$ cat config.mk
export PLATFORM = ihp-sg13g2
export DESIGN_NAME = arbiter_grant_mux
export DESIGN_NICKNAME = d
export VERILOG_FILES = /design/src/rtl/arbiter_grant_mux.sv
export SDC_FILE = /design/constraint.sdc
export NUM_CORES = 1
export LEC_CHECK = 0
export BUFFER_PORTS_ARGS = -buffer_cell sg13g2_buf_2
export CAP_MARGIN = 15
export CELL_PAD_IN_SITES_DETAIL_PLACEMENT = 1
export CELL_PAD_IN_SITES_GLOBAL_PLACEMENT = 1
export CORE_ASPECT_RATIO = 0.9
export CORE_MARGIN = 24
export CORE_UTILIZATION = 41
export CTS_BUF_LIST = sg13g2_buf_8 sg13g2_buf_16
export DETAILED_ROUTE_END_ITERATION = 12
export HOLD_SLACK_MARGIN = 0.1
export PLACE_DENSITY_LB_ADDON = 0.1
export SLEW_MARGIN = 0
export SYNTH_ARGS = -nofsm -noshare
export SYNTH_HDL_FRONTEND = slang
export SYNTH_SLANG_ARGS = --single-unit
$ cat constraint.sdc
create_clock -name clk -period 1.1 [get_ports clk]
set_input_delay 0.22 -clock clk [delete_from_list [all_inputs] [get_ports clk]]
set_output_delay 0.22 -clock clk [all_outputs]
set_load 0.05 [all_outputs]
$ cat src/rtl/arbiter_grant_mux.sv
// rtl/arbiter_grant_mux.sv - grant-side companion to a round-robin arbiter with a 2-entry output FIFO
module arbiter_grant_mux #(
    parameter int P_REQUESTER_NUM = 3,
    parameter int P_DATA_W        = 8,
    parameter int P_ID_W          = (P_REQUESTER_NUM > 2) ? $clog2(P_REQUESTER_NUM) : 1
) (
    input  logic                                  clk,
    input  logic                                  rst,
    input  logic [P_REQUESTER_NUM-1:0]            req_valid,
    input  logic [P_REQUESTER_NUM*P_DATA_W-1:0]   req_data,
    output logic [P_REQUESTER_NUM-1:0]            req_ready,
    output logic [P_REQUESTER_NUM-1:0]            request,
    input  logic [P_REQUESTER_NUM-1:0]            grant_valid,
    output logic                                  grant_ready,
    output logic                                  m_valid,
    output logic [P_DATA_W-1:0]                   m_data,
    output logic [P_ID_W-1:0]                     m_id,
    input  logic                                  m_ready,
    output logic                                  grant_err
);

    localparam logic [P_REQUESTER_NUM-1:0] LP_ONE = P_REQUESTER_NUM'(1);

    logic [1:0]          r_count;
    logic                r_wr_ptr;
    logic                r_rd_ptr;
    logic [P_DATA_W-1:0] r_data_mem [2];
    logic [P_ID_W-1:0]   r_id_mem   [2];
    logic                r_grant_err;

    logic                w_grant_ready;
    logic                w_fire;
    logic                w_onehot;
    logic                w_sel_valid;
    logic                w_good;
    logic                w_push;
    logic                w_pop;
    logic [P_ID_W-1:0]   w_idx;
    logic [P_DATA_W-1:0] w_sel_data;

    // Occupancy-only ready keeps the arbiter handshake free of combinational loops.
    assign w_grant_ready = (r_count < 2'd2) & ~rst;
    assign w_fire        = (|grant_valid) & w_grant_ready;
    assign w_onehot      = (grant_valid != '0) && ((grant_valid & (grant_valid - LP_ONE)) == '0);
    assign w_sel_valid   = |(grant_valid & req_valid);
    assign w_good        = w_fire & w_onehot & w_sel_valid;
    assign w_push        = w_good;
    assign w_pop         = (r_count != 2'd0) & m_ready;

    always_comb begin
        w_idx      = '0;
        w_sel_data = '0;
        for (int i = 0; i < P_REQUESTER_NUM; i++) begin
            if (grant_valid[i]) begin
                w_idx      = P_ID_W'(i);
                w_sel_data = req_data[i*P_DATA_W +: P_DATA_W];
            end
        end
    end

    always_ff @(posedge clk) begin
        if (rst) begin
            r_count     <= 2'd0;
            r_wr_ptr    <= 1'b0;
            r_rd_ptr    <= 1'b0;
            r_grant_err <= 1'b0;
            for (int k = 0; k < 2; k++) begin
                r_data_mem[k] <= '0;
                r_id_mem[k]   <= '0;
            end
        end else begin
            if (w_push) begin
                r_data_mem[r_wr_ptr] <= w_sel_data;
                r_id_mem[r_wr_ptr]   <= w_idx;
                r_wr_ptr             <= ~r_wr_ptr;
            end
            if (w_pop) begin
                r_rd_ptr <= ~r_rd_ptr;
            end
            case ({w_push, w_pop})
                2'b10:   r_count <= r_count + 2'd1;
                2'b01:   r_count <= r_count - 2'd1;
                default: r_count <= r_count;
            endcase
            // A malformed grant is still consumed; only the sticky flag records it.
            if (w_fire && !w_good) begin
                r_grant_err <= 1'b1;
            end
        end
    end

    assign request     = rst ? '0 : req_valid;
    assign grant_ready = w_grant_ready;
    assign req_ready   = w_good ? grant_valid : '0;
    assign m_valid     = (r_count != 2'd0);
    assign m_data      = r_data_mem[r_rd_ptr];
    assign m_id        = r_id_mem[r_rd_ptr];
    assign grant_err   = r_grant_err;

endmodule

**Word-level counts from Yosys, hierarchy flattened**

Memory sizes are Yosys's and may differ from the RTL's. A register that Yosys moved wholly into a read port is not among the register bits.
Index checks and enable logic that the tools add are counted.

- Reduce and logical (&&, ||, !) cells: 11
- Add/sub/neg operators: 3
- Mux-type cells: 23
- Bitwise gates (word level): 10
- Eq/ne operators: 2
- Order comparisons: 1

Operator list:

| kind | number |
|---|---|
| $mux W8 | 4 |
| $mux W1 | 14 |
| $reduce_or A8 Y1 | 1 |
| $and A3 B3 Y3 | 2 |
| $mux W3 | 2 |
| $reduce_or A3 Y1 | 2 |
| $and A1 B1 Y1 | 5 |
| $mux W2 | 2 |
| $pmux W2 S2 | 1 |
| $reduce_bool A2 Y1 | 2 |
| $logic_not A3 Y1 | 1 |
| $not A1 Y1 | 3 |
| $reduce_bool A3 Y1 | 1 |
| $sub A3 B1 Y3 const B | 1 |
| $add A2 B1 Y2 const B | 1 |
| $eq A2 B1 Y1 const B | 1 |
| $eq A2 B2 Y1 const B | 1 |
| $logic_and A1 B1 Y1 | 2 |
| $lt A2 B2 Y1 const B | 1 |
| $reduce_or A2 Y1 | 1 |
| $sub A2 B1 Y2 const B | 1 |
| $logic_not A1 Y1 | 1 |

- Output and inout bits: 19
- Input bits: 33
- Flip-flop bits (word level): 5
- Memory bits (writable): 20
- Memories kept: 2

Memory list:

| name | depth | width | read ports | clocked after memory_dff | write ports | line | text |
|---|---|---|---|---|---|---|---|
| r_data_mem | 2 | 8 | 1 | 1 | 2 | 27 | `logic [P_DATA_W-1:0] r_data_mem [2];` |
| r_id_mem | 2 | 2 | 1 | 1 | 2 | 28 | `logic [P_ID_W-1:0] r_id_mem [2];` |

**Depth between registers and ports, before layout**

Gate-level depths: netlist of the first run.

- Depth in word-level cells: 11
- Depth in mapped cells: 6

**Worst setup path after synthesis of the first run**

No wires, ideal clock.

- Path kind: input to register
- From: input rst
- To: memory r_id_mem[1][1] in the netlist's numbering
- Path buffers: 2
- Stages on the path: 6
- Setup time: 122 ps
- Data arrival time: 1004 ps
- Path slack: -27 ps
- Path through: buf_2 nor2_2 nand2_1 a21oi_1 buf_4 mux2_1

RTL lines:

| element | line | text |
|---|---|---|
| start: declaration | 8 | `input logic rst,` |
| end: declaration | 28 |  |

**Final worst setup path of the first run**

- From: input grant_valid[0]
- To: output req_ready[2]

- Longest elaborated chain between the ends: 7
- Elaborated cells between the ends (all ways): 12
- Those cells by class: add/sub (1); mux (1); bitwise (5); reduce/logical (5)

RTL lines:

| element | line | text |
|---|---|---|
| start: declaration | 13 | `input logic [P_REQUESTER_NUM-1:0] grant_valid,` |
| $sub A3 B1 Y3 | 44 | `assign w_onehot = (grant_valid != '0) && ((grant_valid & (grant_valid - LP_ONE)) == '0);` |
| $and A3 B3 Y3 | 44 |  |
| $logic_not A3 Y1 | 44 |  |
| $logic_and A1 B1 Y1 | 44 |  |
| $and A1 B1 Y1 | 46 | `assign w_good = w_fire & w_onehot & w_sel_valid;` |
| $and A1 B1 Y1 * | 46 |  |
| $mux W3 * | 94 | `assign req_ready = w_good ? grant_valid : '0;` |
| end: declaration | 11 | `output logic [P_REQUESTER_NUM-1:0] req_ready,` |

Mark *: on every way between the ends. The rest lies on a longest branch, timed or not.

==> metrics.txt, run 1 <==
outcome=finished clean; most common cell in the netlist=mux2_1; Final Critical Period=1.051 ns; max_cap viols=0; Global Route Usage Sum=0.05500; fillers=between 400 and 500; Critical Path Start Type=primary input; Hold/Removal Path Class=reg2reg; Tapcell Cnt=0; pre-CTS setup slack=-0.08332 ns; die area=17,110 um^2; area of the multi-input gates=1377 um^2; peak supply drop=roughly 6800 uV; worst r2r src=r_count[1]; max-fanout violation count=0; total I/O pin count=52; Max clock buf depth=2; drt first pass iters=4; Clock Skews=0.003705 ns; clk sinks=26; CTS H-Tree Depth=2; layout cell share with drive strength beyond 1=0.2481; leakage power=~170 nW; DR vias=1,387; RSZ-0062 raised after global routing=no; hold_sp=grant_err; Worst EP required=approximately 0.88 ns; hpwl dp=5.624 mm; largest net degree at the start of global routing=9; clock slew at reported path FFs=0.03 ns; fmax=951.9 MHz; CORE AREA=roughly 6600 um^2; gpl congestion=between 0.5 and 0.6; ant diodes=0; Ys Warns=1; Starting DRT DRC Count=68; post-layout instance area=3714 um^2; placed cell area=3542 um^2; Die X=135.2 um; DRC=0; Area growth syn-to-layout=32.24%; CTS tree=built; Worst Max-Slew Pin Slew=0.2010 ns; Slew Limit Fails=0; highest net fanout along the worst path=4; CTS root buf=buf_8; CTS buffer count=5; fin crit share=0.9550; Port Buffers=51; Crit Path Class=in2out; routed wire length=6.839 mm; share of the yosys chip area belonging to registers=0.4535; vias in the first global route=1,514; Syn Std Cell Area=2809 um^2; hold_buf cts=0; num rows=20; CP startpoint=grant_valid[0]; Synth Instances=162; post-synth top area cell=dfrbpq_1; Synth top area share=0.4535; Pwr Density=600.7 nW/um^2; Post-DRT Antenna Nets=0; slew margin rel.=0.9198; Final Hold Vio Count=0; CP Data Arrival Time=0.83 ns; Avg WL per Cell=between 20 and 30 um; total gr overflow=0; synth top area cells=dfrbpq_1, mux2_1, nor2b_1; Initial Utilization=0.4276; #FFs+latches synth=26; first-pass GRT wire length=10.48 mm; Worst-Skew Late Latency=0.15 ns; fin worst setup slack=about 0.05 ns; syn_area_per_cell=17.34 um^2; # setup viols final=0; post-synthesis cell type count=27; vias per cell=5.294; Final #Nets=295; FF+latch area=about 1300 um^2; Top FF cell, synth=dfrbpq_1; Die Y=126.5 um; initial antenna violation count=0; most frequent cells after synthesis=mux2_1, dfrbpq_1, nor2b_1; Setup crit end kind=primary output
## per-stage QoR
stage / hold slack, ns / power [mW] / TNS [ns] / instances / util
after floorplan: 0.2858 / 1.551 / -0.02786 / 187 / -
after global placement: 0.2768 / 1.647 / -0.8833 / 253 / 0.5392
after detailed placement: 0.2818 / 1.656 / -1.215 / 253 / 0.5392
after CTS: 0.2918 / 2.246 / 0 / 261 / 0.5616
after global routing: 0.3151 / 2.307 / 0 / 262 / 0.5655
final: 0.2861 / 2.231 / 0 / 262 / 0.5655
## worst paths after layout
path	endpoint	slack, ns	depth (start not counted)
max	req_ready[2]	0.05	6
min	grant_err	0.29	2
max reg2reg	r_id_mem[1][0]	0.16	5
min reg2reg	grant_err	0.29	2
## critical path: stages
cell and delay, ns:
buf_2 0.08, and2_1 0.08, a22oi_1 0.14, nand2_1 0.10, and3_1 0.12, buf_8 0.09
## cell type report
cell class                      count  area share
Clock inverter                      2    0.002931
Tie cell                           26     0.05081
Inverter                            4    0.005862
Timing Repair Buffer               80      0.1949
Clock buffer                        5     0.03175
Sequential cell                    26      0.3429
Multi-Input combinational cell    119      0.3708
## flip-flops by register name, summed over array words and instances (netlist names), named ones only
register    flops
r_rd_ptr        1
r_wr_ptr        1
r_id_mem        4
r_count         2
r_data_mem     16
grant_err       1
## layout by cell type, fill, tap and decap left out, types with 4 or more instances in the layout
| cell type | count |
|---|---|
| buf_8 | 7 |
| nand2_1 | 14 |
| nor2_1 | 4 |
| tiehi | 26 |
| nor2b_1 | 26 |
| a21oi_1 | 5 |
| a22oi_1 | 10 |
| buf_1 | 23 |
| o21ai_1 | 10 |
| buf_2 | 53 |
| mux2_1 | 30 |
| inv_1 | 6 |
| dfrbpq_1 | 26 |
## where the power goes
group | total, mW | switching [mW] | internal [mW]
Combinational | 0.311 | 0.174 | 0.137
Clock | 0.584 | 0.242 | 0.342
Sequential | 1.34 | 0.0125 | 1.32
Total | 2.23 | 0.428 | 1.80
## cells by family after synthesis
family | synth area share
other | 0.002584
xor gates and xnor gates | 0.005169
muxes | 0.1938
and+or+nand+nor | 0.1951
DFF | 0.4535
AOI/OAI and AO/OA | 0.09613
buffers and inverters | 0.05362
## what timing repair did
action	CTS	global route
setup buffers	1	1
gates resized for setup	2	2
setup endpoints to repair	2	2
pin swaps	1	2
## metal layers
layer,vias to the layer above,wire (um),global-route usage
Metal3,19,2749,0.08008
Metal5,-,0,0
Metal1,749,-,-
Metal2,619,3995,0.1476
Metal4,0,94,0
No activity file was read; power rests on OpenSTA's default activity.
==> inputs of run 2 (changes only) <==
--- a/config.mk
+++ b/config.mk
@@ -5,13 +5,14 @@
 export SDC_FILE = /design/constraint.sdc
 export NUM_CORES = 1
 export LEC_CHECK = 0
+export ABC_AREA = 1
 export BUFFER_PORTS_ARGS = -buffer_cell sg13g2_buf_2
 export CAP_MARGIN = 15
 export CELL_PAD_IN_SITES_DETAIL_PLACEMENT = 1
 export CELL_PAD_IN_SITES_GLOBAL_PLACEMENT = 1
 export CORE_ASPECT_RATIO = 0.9
 export CORE_MARGIN = 24
-export CORE_UTILIZATION = 41
+export CORE_UTILIZATION = 39
 export CTS_BUF_LIST = sg13g2_buf_8 sg13g2_buf_16
 export DETAILED_ROUTE_END_ITERATION = 12
 export HOLD_SLACK_MARGIN = 0.1
==> run 2 against run 1 <==
  * Design area is 2.2% higher
  * Total power is 19% higher
  * Synthesized cell count is 16% higher
  * Clock power is 2% lower
  * Die area is 0.84% lower
  * Via count is 8.7% higher
==> metrics.txt, run 2 <==
vias per cell=4.957 (-6.4%); total I/O pin count=52 (unchanged); Final #Nets=337 (+14%); Clock Skews=0.001557 ns (-0.002147 ns); hpwl dp=5.633 mm (+0.17%); CTS root buf=buf_8; RSZ-0062 raised after global routing=yes; area of the multi-input gates=1081 um^2 (-21%); share of the yosys chip area belonging to registers=0.4832 (+0.02964); Flop pwr share=0.542 (-0.057); peak supply drop=5747 uV (-15%); outcome=finished clean; initial antenna violation count=0 (unchanged); syn_area_per_cell=14.02 um^2 (-19%); synth top area cells=dfrbpq_1, o21ai_1, nand2_1; most frequent cells after synthesis=nand2_1, o21ai_1, inv_1; Area growth syn-to-layout=43.98%; die area=16,970 um^2 (-0.84%); largest registers=r_data_mem x16, r_id_mem x4, r_count x2; Hold/Removal Path Class=reg2reg; Synth top area share=0.4832 (+0.02964); Final Hold Vio Count=0 (unchanged); num rows=19 (-5.0%); clock slew at reported path FFs=0.03 ns (about the same); worst reg-to-reg path cell count=10 (+5); #FFs+latches synth=26 (unchanged); cell-internal power=2.000 mW (+11%); CTS H-Tree Depth=2 (unchanged); most common cell in the netlist=nand2_1; reg2reg end=r_data_mem[1][3]; Initial Utilization=0.4249 (-0.002771); Sw Share=0.2490 (+0.05708); # setup viols final=0 (unchanged); ant diodes=0 (unchanged); slew margin rel.=0.9134 (-0.006451); max_cap viols=0 (unchanged); routed wire length=7.031 mm (+2.8%); Largest register FFs=16 (unchanged); Worst-Skew Late Latency=0.14 ns (about the same); Die X=134.7 um (-0.43%); Synth Instances=188 (+16%); Setup crit end kind=primary output; total gr overflow=0 (unchanged); CP endpoint=req_ready[1]; P_sw=0.6631 mW (+55%); Top FF cell, synth=dfrbpq_1; DR vias=1,507 (+8.7%); commonest non-fill, non-tap cell in the layout=buf_2; Crit Path Class=reg2out; commonest cells after routing, fill and taps aside=buf_2, nand2_1, o21ai_1; Die Y=126 um (-0.41%); gpl congestion=0.5157 (-6.7%); Slew Limit Fails=0 (unchanged); Ys Warns=1 (unchanged); largest net degree at the start of global routing=9 (unchanged); CTS tree=built; layout cell share with drive strength beyond 1=0.3026 (+0.05454); share of power burned in the clock network=0.214 (-0.048); R2R setup slack=0.04 ns (-0.12 ns); placed cell area=3476 um^2 (-1.8%); Tapcell Cnt=0 (unchanged); Final Critical Period=1.095 ns (+0.04467 ns); drt first pass iters=4 (unchanged); Largest Register=r_data_mem; Worst Max-Slew Pin Slew=0.2172 ns (+0.01618 ns); Starting DRT DRC Count=80 (+18%); DRC=0 (unchanged); Comb power frac=0.244 (+0.105); hold_buf cts=0 (unchanged); vias in the first global route=1,604 (+5.9%); Critical Path Start Type=register; Worst EP required=0.88 ns (about the same); Global Route Usage Sum=0.05666 (+0.001666); clk sinks=26 (unchanged); worst r2r src=r_count[1]; Port Buffers=51 (unchanged); Syn Std Cell Area=2636 um^2 (-6.1%); post-synth top area cell=dfrbpq_1; CP Data Arrival Time=0.88 ns (+0.05 ns); post-synthesis cell type count=21 (-22%); leakage power=137.9 nW (-20%); Post-DRT Antenna Nets=0 (unchanged); max-fanout violation count=0 (unchanged); Util after Layout=0.6117 (+0.04623); highest net fanout along the worst path=3 (-1); Pwr Density=701.6 nW/um^2 (+17%); first-pass GRT wire length=10.57 mm (+0.82%); CORE AREA=6205 um^2 (-5.5%); post-layout instance area=3796 um^2 (+2.2%); fin crit share=0.9956 (+0.04061); fmax=913.1 MHz (-4.1%); fillers=468 (+1.5%); Avg WL per Cell=23.13 um (-11%); CP startpoint=r_count[1]; Max clock buf depth=2 (unchanged); FF+latch area=1277 um^2 (+0.28%); CTS buffer count=5 (unchanged)
[run 2: logic make-up (layout without fill, tap and decap cells)]
group,after synthesis,after routing,share of synthesized area
other,1,26,0.002753
and+or+nand+nor,64,64,0.1948
AOI/OAI and AO/OA,52,52,0.1844
muxes,2,2,0.01377
buffers and inverters,42,133,0.1156
DFF,26,26,0.4832
xor gates and xnor gates,1,1,0.005506
[run 2: repair_timing]
action | CTS | global route
gates resized for setup | 8 | 19
setup buffers | 2 | 7
endpoints found under the setup margin | 5 | 34
pin swaps | 2 | 11
[run 2: per-layer routing]
layer / global-route usage / wire length (um)
Metal5: 0 / 0
Metal4: 0 / 84
Metal3: 0.08268 / 2719
Metal2: 0.1514 / 4227
[run 2: worst min path at each step]
| stage | startpoint | to | slack, ns | cells past startpoint |
|---|---|---|---|---|
| floorplan | r_rd_ptr | register | 0.26 | 1 |
| global placement | r_rd_ptr | r_rd_ptr | 0.28 | 1 |
| detailed placement | r_id_mem[0][1] | r_id_mem[0][1] | 0.29 | 2 |
| CTS | r_id_mem[0][1] | r_id_mem[0][1] | 0.30 | 2 |
| global route | r_id_mem[1][1] | r_id_mem[1][1] | 0.32 | 2 |
| finish | r_rd_ptr | r_rd_ptr | 0.29 | 1 |
[run 2: power groups by stage]
stage | sequential, mW | clock [mW] | combinational [mW]
floorplan | 1.45 | 0 | 0.393
global placement | 1.45 | 0 | 0.585
detailed placement | 1.45 | 0 | 0.597
CTS | 1.45 | 0.583 | 0.611
global route | 1.45 | 0.619 | 0.715
finish | 1.44 | 0.570 | 0.649
[run 2: area by class of cell]
cell class,instances,area share
multi-input combinational,119,0.2849
sequential,26,0.3365
inverter,37,0.05688
tie,26,0.04971
clock inverter,2,0.002868
timing repair buffer,89,0.2380
clock buffer,5,0.03107
[run 2: stage by stage]
stage          hold WS, ns  TNS [ns]  cells  total power [mW]  worst slack (ns)
6_report            0.2919         0    304             2.663          0.004790
5_1_grt             0.3201   -0.5827    304             2.786          -0.06196
4_1_cts             0.2954         0    297             2.640          0.001796
3_5_place_dp        0.2870    -1.787    288             2.052           -0.1036
3_3_place_gp        0.2812   -0.3261    288             2.036          -0.03219
2_1_floorplan       0.2625    -3.533    213             1.839           -0.1590
[run 2: critical path, stage by stage (launching register included)]
cell,delay [ns]
dfrbpq_2,0.19
nor2_2,0.07
nand2_2,0.06
nor2_2,0.07
nand2_2,0.07
buf_2,0.09
nor2_2,0.08
buf_8,0.10
